[config.mk]
export PLATFORM = ihp-sg13g2
export DESIGN_NAME = bill_supply_ctrl
export DESIGN_NICKNAME = d
export VERILOG_FILES = /design/src/rtl/bill_supply_ctrl.sv
export SDC_FILE = /design/constraint.sdc
export NUM_CORES = 1
export LEC_CHECK = 0
export ABC_AREA = 1
export BUFFER_PORTS_ARGS = -buffer_cell sg13g2_buf_2
export CAP_MARGIN = 20
export CORE_UTILIZATION = 45
export CTS_CLUSTER_SIZE = 7
export DETAILED_ROUTE_END_ITERATION = 6
export GPL_TIMING_DRIVEN = 1
export HOLD_SLACK_MARGIN = 0.02
export PLACE_DENSITY = 0.64
export SYNTH_ARGS = -nofsm -noshare
export SYNTH_HDL_FRONTEND = slang
export SYNTH_SLANG_ARGS = --single-unit
export TNS_END_PERCENT = 100
[constraint.sdc]
create_clock -name clk -period 2.5 [get_ports clk]
set_clock_uncertainty 0.2 [all_clocks]
set_input_delay 0.5 -clock clk [delete_from_list [all_inputs] [get_ports clk]]
set_output_delay 0.5 -clock clk [all_outputs]
set_load 0.01 [all_outputs]
[src/rtl/bill_supply_ctrl.sv]
// Metered supply billing controller: accrues usage per period, issues a bill, cuts the relay
// when the grace window lapses unpaid. Optional late fee on disconnection: BILL_SUPPLY_CTRL_LATE_FEE_EN.
//
// state   | meaning
// ACCUM   | counting usage over the billing period, nothing owed
// BILLED  | bill outstanding, supply on, grace window running
// DISCONN | grace lapsed unpaid, supply cut until fully settled
module bill_supply_ctrl #(
  parameter int RATE        = 2,
  parameter int BILL_PERIOD = 1000,
  parameter int GRACE       = 500,
  parameter int LATE_FEE    = 10
) (
  input  logic       clk,
  input  logic       reset,
  input  logic       unit_pulse,
  input  logic       pay_valid,
  input  logic [7:0] amount_paid,
  output logic [7:0] expected_amount,
  output logic       bill_valid,
  output logic       supply_on,
  output logic       overdue,
  output logic       paid_ok,
  output logic       pay_reject
);

  localparam int PW = (BILL_PERIOD > 1) ? $clog2(BILL_PERIOD) : 1;
  localparam int GW = (GRACE > 1) ? $clog2(GRACE) : 1;
  localparam logic [PW-1:0] PERIOD_LAST = PW'(BILL_PERIOD - 1);
  localparam logic [GW-1:0] GRACE_LAST  = GW'(GRACE - 1);

  typedef enum logic [1:0] {
    ACCUM   = 2'd0,
    BILLED  = 2'd1,
    DISCONN = 2'd2
  } state_t;

  state_t        state;
  logic [PW-1:0] period_cnt;
  logic [GW-1:0] grace_cnt;
  logic [7:0]    usage;
  logic [7:0]    outstanding;

  logic [7:0]  usage_inc;
  logic [31:0] bill_full;
  logic [7:0]  bill_amt;
  logic [7:0]  pay_applied;
  logic [7:0]  remain;
  logic [7:0]  disc_amt;

`ifdef BILL_SUPPLY_CTRL_LATE_FEE_EN
  logic [31:0] fee_sum;
`else
  logic unused_late_fee;
  assign unused_late_fee = (LATE_FEE != 0);
`endif

  // Wide product so usage*RATE saturates cleanly instead of wrapping.
  always_comb begin
    usage_inc   = (usage == 8'hFF) ? usage : usage + 8'd1;
    bill_full   = 32'(usage) * 32'(RATE);
    bill_amt    = (bill_full > 32'd255) ? 8'hFF : bill_full[7:0];
    pay_applied = 8'd0;
    if (pay_valid)
      pay_applied = (amount_paid < outstanding) ? amount_paid : outstanding;
    remain      = outstanding - pay_applied;
`ifdef BILL_SUPPLY_CTRL_LATE_FEE_EN
    fee_sum  = 32'(remain) + 32'(LATE_FEE);
    disc_amt = (fee_sum > 32'd255) ? 8'hFF : fee_sum[7:0];
`else
    disc_amt = remain;
`endif
  end

  always_ff @(posedge clk) begin
    if (reset) begin
      state           <= ACCUM;
      period_cnt      <= '0;
      grace_cnt       <= '0;
      usage           <= 8'd0;
      outstanding     <= 8'd0;
      expected_amount <= 8'd0;
      bill_valid      <= 1'b0;
      supply_on       <= 1'b1;
      overdue         <= 1'b0;
      paid_ok         <= 1'b0;
      pay_reject      <= 1'b0;
    end else begin
      paid_ok    <= 1'b0;
      pay_reject <= 1'b0;
      case (state)
        ACCUM: begin
          if (pay_valid)
            pay_reject <= 1'b1;
          if (period_cnt == PERIOD_LAST) begin
            // The pulse on the closing cycle belongs to the next period.
            period_cnt <= '0;
            usage      <= unit_pulse ? 8'd1 : 8'd0;
            grace_cnt  <= '0;
            if (bill_amt != 8'd0) begin
              state           <= BILLED;
              outstanding     <= bill_amt;
              expected_amount <= bill_amt;
              bill_valid      <= 1'b1;
            end
          end else begin
            period_cnt <= period_cnt + 1'b1;
            if (unit_pulse)
              usage <= usage_inc;
          end
        end

        BILLED: begin
          if (unit_pulse)
            usage <= usage_inc;
          grace_cnt <= grace_cnt + 1'b1;
          // A settling payment beats grace expiry in the same cycle.
          if (pay_valid && remain == 8'd0) begin
            state           <= ACCUM;
            outstanding     <= 8'd0;
            expected_amount <= 8'd0;
            bill_valid      <= 1'b0;
            supply_on       <= 1'b1;
            overdue         <= 1'b0;
            period_cnt      <= '0;
            paid_ok         <= 1'b1;
          end else if (grace_cnt == GRACE_LAST) begin
            state           <= DISCONN;
            supply_on       <= 1'b0;
            overdue         <= 1'b1;
            outstanding     <= disc_amt;
            expected_amount <= disc_amt;
          end else begin
            outstanding     <= remain;
            expected_amount <= remain;
          end
        end

        DISCONN: begin
          if (pay_valid) begin
            if (remain == 8'd0) begin
              state           <= ACCUM;
              outstanding     <= 8'd0;
              expected_amount <= 8'd0;
              bill_valid      <= 1'b0;
              supply_on       <= 1'b1;
              overdue         <= 1'b0;
              period_cnt      <= '0;
              paid_ok         <= 1'b1;
            end else begin
              outstanding     <= remain;
              expected_amount <= remain;
            end
          end
        end

        default: state <= ACCUM;
      endcase
    end
  end

endmodule
Yosys cells after proc, flatten, opt, wreduce, memory -nomap -nowiden
Index checks and enable logic that the tools add are counted.
Storage, ports and cells
  RAM bits: 0
  memories kept: 0
  bits in latches: 0
  logic and storage cells: 89
  ROM bits: 0
  bits in registers: 42
  bits of input ports: 12
Cells by class
  add/subtract/negate cells: 4
  reductions and logical operators: 14
  equal/unequal tests: 11
  divide/modulo/power cells: 0
  shifts and indexed selects: 0
  bitwise gates (word level): 1
  $lt $le $gt $ge: 2
  mux-type cells: 47
  multipliers: 0
Operators with widths (count)
  8-bit two-way mux: 11
  10-bit two-way mux: 4
  10-bit case mux with 3 select lines: 1
  8-bit case mux with 3 select lines: 1
  9-bit case mux with 2 select lines: 1
  1-bit two-way mux: 16
  8-bit case mux with 2 select lines: 1
  2-bit two-way mux: 6
  4-bit AND reduction: 3
  10-bit by 1-bit adder with 10-bit output (second input constant): 1
  10-bit equality test (second input constant): 1
  2-bit != test (second input constant): 5
  9-bit by 1-bit adder with 9-bit output (second input constant): 1
  9-bit equality test (second input constant): 1
  9-bit by 8-bit greater-than comparator with 1-bit output (second input constant): 1
  9-bit two-way mux: 1
  8-bit by 1-bit adder with 8-bit output (second input constant): 1
  8-bit equality test (second input constant): 1
  8-bit zero test: 1
  8-bit less-than comparator: 1
  8-bit nonzero test: 1
  8-bit subtractor: 1
  1-bit case mux with 2 select lines: 3
  2-bit case mux with 3 select lines: 1
  other kinds (13): 14

Depth between registers and ports, before layout
Gate-level depths: netlist (run 1).
  word-level depth: 8
  mapped depth: 30

Worst setup path before layout (run 1)
No wires, ideal clock.
  path kind: input to register
  from: in amount_paid[0]
  to: reg period_cnt[5]
  required time: 2.181 ns
  stages: 26
  slack: 0.007 ns
  arrival time: 2.174 ns
  path through: nor2_2 -> nand2_2 -> nand2_2 -> nand2_2 -> nand2_2 -> nand2_2 -> nand2_2 -> nand2_2 -> nand2_2 -> nand4_1 -> inv_2 -> o21ai_1 -> nand2_1 -> nand2_2 -> nand2_2 -> nand2_2 -> nand2_1 -> nand2_2 -> xor2_1 -> nor2_1 -> nand3_1 -> inv_2 -> nand2_2 -> nand2_2 -> nand2_1 -> nor2b_1
On the way
  cells in the longest elaborated chain, start to end: 8
  elaborated cells on any way between the ends: 9
RTL lines
  start: declaration: RTL line 18  | input logic [7:0] amount_paid,
  8-bit less-than comparator: RTL line 65  | pay_applied = (amount_paid < outstanding) ? amount_paid : outstanding;
  8-bit two-way mux *: RTL line 65
  8-bit two-way mux *: RTL line 64  | if (pay_valid)
  8-bit subtractor *: RTL line 66  | remain = outstanding - pay_applied;
  8-bit zero test *: RTL line 118, 141
  1-bit logical AND: RTL line 118  | if (pay_valid && remain == 8'd0) begin
  2-bit != test (no source line)
  4-bit AND reduction (no source line) *
  end signal: assignment: RTL line 107  | period_cnt <= period_cnt + 1'b1;
  end: declaration: RTL line 39  | logic [PW-1:0] period_cnt;
Every way passes the cells marked *; elsewhere a longest branch is shown, timed or not.
A chain may end at the register's enable or synchronous reset.

Worst setup path after layout (run 1)
  from: in amount_paid[0]
  to: reg supply_on
On the way
  cells in the longest elaborated chain, start to end: 8
  elaborated cells on any way between the ends: 11
RTL lines
  8-bit less-than comparator: RTL line 65
  8-bit two-way mux *: RTL line 65
  8-bit two-way mux *: RTL line 64
  8-bit subtractor *: RTL line 66
  8-bit zero test *: RTL line 118, 141
  1-bit logical AND: RTL line 118
  3-bit != test (no source line) or 1-bit two-way mux (tied branches)
  4-bit AND reduction (no source line) or 1-bit case mux with 2 select lines (tied branches)
  end signal: assignment: RTL line 123  | supply_on <= 1'b1;
  end signal: assignment: RTL line 129  | supply_on <= 1'b0;
  end signal: assignment: RTL line 146  | supply_on <= 1'b1;
  end: declaration: RTL line 21  | output logic supply_on,
Marks and branches as above.

==> out/results.ini, run 1 <==
[setup_path]
worstSetupStartpoint = amount_paid[0]
rr_worst_depth = 27
endpoint = supply_on$_SDFFE_PP1P_
regToRegSetupSlack_ns = 0.06
cp_num_buf_inv = 3
critPathKind = input pin to flop
crit_fanout = 6
path_delay_family = simple AND/OR/NAND/NOR gates
cp_num_cells = 31
r2r-start = outstanding[5]$_SDFFE_PP0P_
crit_path_start_kind = input pin
cp_slowest_cell = xnor2_1
path_common_cell = nand2_2
r2r_end = supply_on$_SDFFE_PP1P_
cp.arrival_ns = 2.40
cp-end-kind = flop
cpPeakStageDelay_ns = 0.15
crit_required_ns = 2.40

[power]
p_per_area_mw_per_mm2 = 416
peakVddDrop_mv = 4.54
p_leak_nw = 302

[sta]
hold_viol = 0
maxSlewHeadroom_pct = 86.0
drv_fanout = 0
fmaxAchievable_mhz = 401
finalCritPeriodShare_pct = 99.8
min_period_ns = 2.50
worst_slew_pin_slew_ns = 0.350
slew_violations = 0
fin_ws_ns = 0.00474
finalSetupTns_ns = 0
rsz0062_at_grt = true
setup_viol = 0

[placed_design]
dpl.hpwl_microns = 7260
port_buffers = 24
place_ws_ns = -0.231
place.gp.congestion = 0.459
placed_cell_area_sq_mm = 0.00582

[synth]
yosysMostFrequentCell = nand2_1
synth_area_sq_mm = 0.00502
synth_area_leaders = dfrbpq_1, nand2_1, a21oi_1, nor2_1, o21ai_1
synth_common_cells = nand2_1, inv_1, dfrbpq_1, a21oi_1, nor2_1
synth_top_cell_by_area = dfrbpq_1
syn-mean-instance-area_sq_um = 12.9
synth-seq-cells = 42
yosysTopAreaCellShare_pct = 41.0
synthFlopType = dfrbpq_1
seq_area_frac_synth_pct = 41.0
synthCells = 390
ys_types = 27
ys.warnings.count = 1

[die]
row_count = 27
die-area_sq_mm = 0.0198
die_w_microns = 141
die_y_microns = 141
io_pins = 25
taps = 0
start_util_pct = 46.8
core-area_sq_mm = 0.0107

[routing]
remaining_drc_errors = 0
drt_wl_total_microns = 9400
dr.pass1.iters = 4
via_per_inst = 5.42
drt-initial-drc-count = 141
detail-route-antenna-nets = 0
vias = 2797
post_drt_wl_per_cell_microns = 18.2

[clock_network]
clkTransAtPathRegs_ns = 0.05
ctsHtreeMaxLevel = 3
numCtsBuffers = 9
root_buffer = buf_4
cts_tree = done
clk_latency_ns = 0.23
clock_path_buffers = 2
numClockSinks = 42
cts_hold_buf = 0

[finish]
fillers = 650
nets = 524
antenna_cells = 0
finish.utilization_pct = 57.6
design_area_sq_mm = 0.00618
drive_above_1_share_pct = 15.9
area_growth_pct = 23.0

[status]
status = finished clean

[global_routing]
grt_overflow = 0
grt_pass1_vias = 2763
antenna_found_initial = 0
grt_pass1_wl_microns = 15200
globalRouteTotalUtil_pct = 6.62
grt_max_degree = 9

[run]
maxCapViolCount = 0

[hold_path]
hold_path_class = flop to flop

-- cells in the final DEF (no fill, tap or decap), drive strengths merged, types with 17 or more instances in the layout --
master and instances:
tiehi 42, buf 87, nor3 17, o21ai 29, nor2 41, a21oi 39, nand3 28, dfrbpq 42
nand2 82, inv 59
-- worst reg2reg max path, stage delays in order (launching register included) --
cell	delay (ns)
dfrbpq_1	0.24
inv_1	0.08
a22oi_1	0.14
nand2_2	0.08
nand2_2	0.03
nand2_2	0.05
nand2_2	0.08
inv_2	0.05
nand2_2	0.03
nand3_1	0.12
xnor2_1	0.15
nand2_1	0.09
nand2_2	0.05
nand2_2	0.05
nand2_2	0.05
nand2_2	0.06
nand2_2	0.05
nand2_2	0.06
nand2_1	0.05
nand2_2	0.05
nand2_2	0.04
nand3_1	0.13
buf_2	0.12
nand3_1	0.06
nand2_1	0.09
nand2b_1	0.06
nand2_1	0.05
nand2_1	0.03
-- layer usage --
layer | GRT usage (%) | wire (microns)
Metal2 | 16.9 | 4950
Metal3 | 10.3 | 4100
Metal4 | 0 | 314
Metal5 | 0 | 26
-- per-stage QoR --
stage / hold WS (ns) / instances / power (mW)
after detailed placement: 0.0660 / 493 / 2.17
final: 0.0746 / 516 / 2.57
after global routing: 0.0991 / 516 / 2.75
after CTS: 0.0787 / 509 / 2.49
after floorplan: 0.0507 / 431 / 1.81
after global placement: 0.0605 / 493 / 2.15
-- power breakdown --
part | internal, mW | switching (mW)
Combinational | 0.487 | 0.658
Sequential | 1.06 | 0.0700
Clock | 0.140 | 0.161
-- state kept, by name, summed over array words and instances (netlist names) --
signal and cells:
bill_valid 1, grace_cnt 9, outstanding 8, overdue 1, paid_ok 1, pay_reject 1, period_cnt 10, state 2
supply_on 1, usage 8
-- worst min-delay path by stage --
| stage | end | start | slack [ns] | depth (start not counted) |
|---|---|---|---|---|
| floorplan | grace_cnt[8]$_SDFFE_PP0P_ | grace_cnt[8]$_SDFFE_PP0P_ | 0.05 | 1 |
| global placement | grace_cnt[8]$_SDFFE_PP0P_ | grace_cnt[8]$_SDFFE_PP0P_ | 0.06 | 1 |
| detailed placement | grace_cnt[8]$_SDFFE_PP0P_ | grace_cnt[8]$_SDFFE_PP0P_ | 0.07 | 1 |
| CTS | grace_cnt[8]$_SDFFE_PP0P_ | grace_cnt[8]$_SDFFE_PP0P_ | 0.08 | 1 |
| global route | grace_cnt[8]$_SDFFE_PP0P_ | grace_cnt[8]$_SDFFE_PP0P_ | 0.1 | 1 |
| finish | grace_cnt[8]$_SDFFE_PP0P_ | grace_cnt[8]$_SDFFE_PP0P_ | 0.07 | 1 |
-- cell families (layout without fill, tap and decap cells) --
family	Yosys count	after routing	synth area share [%]
AO/OA/AOI/OAI	74	74	13.7
buffers and inverters	61	146	7.91
AND/OR/NAND/NOR	200	200	33.9
other	1	42	0.145
XOR/XNOR	12	12	3.47
flip-flops	42	42	41.0
-- area by class of cell --
class / instances / area (sq um) / area share [%]
clock buffer: 9 / 131 / 2.11
timing repair buffer: 78 / 744 / 12.0
tie: 42 / 305 / 4.93
sequential: 42 / 2070 / 33.5
clock inverter: 6 / 32.7 / 0.529
multi-input combinational: 286 / 2580 / 41.8
inverter: 53 / 316 / 5.11
-- repair_timing --
action                     4_1_cts  5_1_grt
setup endpoints to repair        1       16
setup buffers                    1        7
resized for setup                0       20
pin swaps                        1       21
(Power assumes the default switching activity.)
==> run 2: changes to the inputs <==
--- a/config.mk
+++ b/config.mk
@@ -13,7 +13,7 @@
 export DETAILED_ROUTE_END_ITERATION = 6
 export GPL_TIMING_DRIVEN = 1
 export HOLD_SLACK_MARGIN = 0.02
-export PLACE_DENSITY = 0.64
+export PLACE_DENSITY = 0.78
 export SYNTH_ARGS = -nofsm -noshare
 export SYNTH_HDL_FRONTEND = slang
 export SYNTH_SLANG_ARGS = --single-unit
==> run 2 against run 1 <==
  * The flow now finishes with violations (setup timing)
  * Utilization decreased by 0.34 points
  * Worst hold slack improved by 0.0063 ns
  * Clock-buffer cell count unchanged
  * Sequential share of layout area up 0.17 points
  * Final area shrank 0.59%
  * Clock power grew 2%
  * Cell count down 0.39%
  * Via count up 2.1%
  * Wire length shrank 0.21%
  * Largest cell class unchanged
==> out/results.ini, run 2 (synthesized netlist as in run 1, its figures left out) <==
[clock_network]
numCtsBuffers = 9
ctsHtreeMaxLevel = 3
cts_tree = done
numClockSinks = 42
clk_latency_ns = 0.24
root_buffer = buf_4
cts_hold_buf = 0
clock_path_buffers = 2
clkTransAtPathRegs_ns = 0.05

[power]
p_leak_nw = 310
total_power_mw = 2.55
peakVddDrop_mv = 9.46
p_per_area_mw_per_mm2 = 415

[sta]
finalCritPeriodShare_pct = 102
maxSlewHeadroom_pct = 87.0
fmaxAchievable_mhz = 391
whs_ns = 0.0809
rsz0062_at_grt = true
hold_viol = 0
min_period_ns = 2.56
drv_fanout = 0
finalSetupTns_ns = -0.147
setup_viol = 6
slew_violations = 0
worst_slew_pin_slew_ns = 0.326
fin_ws_ns = -0.0573

[global_routing]
antenna_found_initial = 0
globalRouteTotalUtil_pct = 6.77
grt_pass1_wl_microns = 15600
grt_max_degree = 9
grt_pass1_vias = 2829
grt_overflow = 0

[placed_design]
place_ws_ns = -0.247
dpl.hpwl_microns = 7280
port_buffers = 24
place.gp.congestion = 0.455
dp_cells = 493

[die]
die-area_sq_mm = 0.0198
die_w_microns = 141
taps = 0
die_y_microns = 141
io_pins = 25
start_util_pct = 46.8
core-area_sq_mm = 0.0107
row_count = 27

[status]
status = complete, but fails checks
violations = setup timing

[setup_path]
crit_required_ns = 2.42
cpPeakStageDelay_ns = 0.20
cp-end-kind = flop
cp_slowest_cell = nand4_1
cp_num_buf_inv = 4
critPathKind = input pin to flop
path_delay_family = simple AND/OR/NAND/NOR gates
crit_fanout = 5
crit_path_start_kind = input pin
cp.arrival_ns = 2.48
path_common_cell = nand2_2

[finish]
multi_input_area_sq_mm = 0.00261
final_common_cell = nand2_1
fillers = 625
instances_no_fill = 514
drive_above_1_share_pct = 17.1
reg_top3 = period_cnt x10, grace_cnt x9
largest_reg_flops = 10
antenna_cells = 0
final_cell_mix = nand2_1, inv_1, buf_1
area_growth_pct = 22.3
top_register = period_cnt
nets = 522
register_area_sq_mm = 0.00206

[routing]
detail-route-antenna-nets = 0
drt-initial-drc-count = 170
drt_wl_total_microns = 9380
via_per_inst = 5.55
remaining_drc_errors = 0
dr.pass1.iters = 4
post_drt_wl_per_cell_microns = 18.2
vias = 2855

[hold_path]
hold_path_class = flop to flop

[run]
maxCapViolCount = 0

==> run 2: changes by cell type in the layout (fill, tap and decap cells not counted), moves of 3 or more <==
cell,before,now
buf_8,6,3
nand2_2,23,27
nand2_1,59,55
buf_2,23,26
==> run 2: cell type report <==
cell class,count,area share (%)
Clock buffer,9,2.13
Clock inverter,6,0.532
Inverter,53,5.17
Multi-Input combinational cell,286,42.4
Sequential cell,42,33.6
Tie cell,42,4.96
Timing Repair Buffer,76,11.2
==> run 2: where the power goes <==
part / total (mW) / internal [mW] / switching, mW
Sequential: 1.12 / 1.05 / 0.0648
Clock: 0.306 / 0.140 / 0.167
Combinational: 1.12 / 0.450 / 0.671
==> run 2: layer usage <==
metal   GRT usage [%]  routed length, microns
Metal5              0                       0
Metal4         0.0708                     430
Metal3           10.4                    4100
Metal2           17.4                    4850
==> run 2: timing repair <==
action                                  CTS  global route
gates resized for setup                   0            24
cloned                                    0             0
setup buffers                             0             7
endpoints found under the setup margin    1            16
pin swaps                                 1            10
==> run 2: per-stage QoR <==
step                util, %  instance area (sq um)
global placement       54.2                   5810
global route           57.2                   6140
floorplan                 -                   5320
finish                 57.2                   6140
CTS                    55.7                   5970
detailed placement     54.2                   5810
==> run 2: final timing paths <==
check	startpoint	end	slack, ns	cells after the start
min	grace_cnt[8]$_SDFFE_PP0P_	grace_cnt[8]$_SDFFE_PP0P_	0.08	1
max	amount_paid[0]	state[0]$_SDFFE_PP0P_	-0.06	28
min reg2reg	grace_cnt[8]$_SDFFE_PP0P_	grace_cnt[8]$_SDFFE_PP0P_	0.08	1
max reg2reg	outstanding[1]$_SDFFE_PP0P_	state[0]$_SDFFE_PP0P_	0.01	30
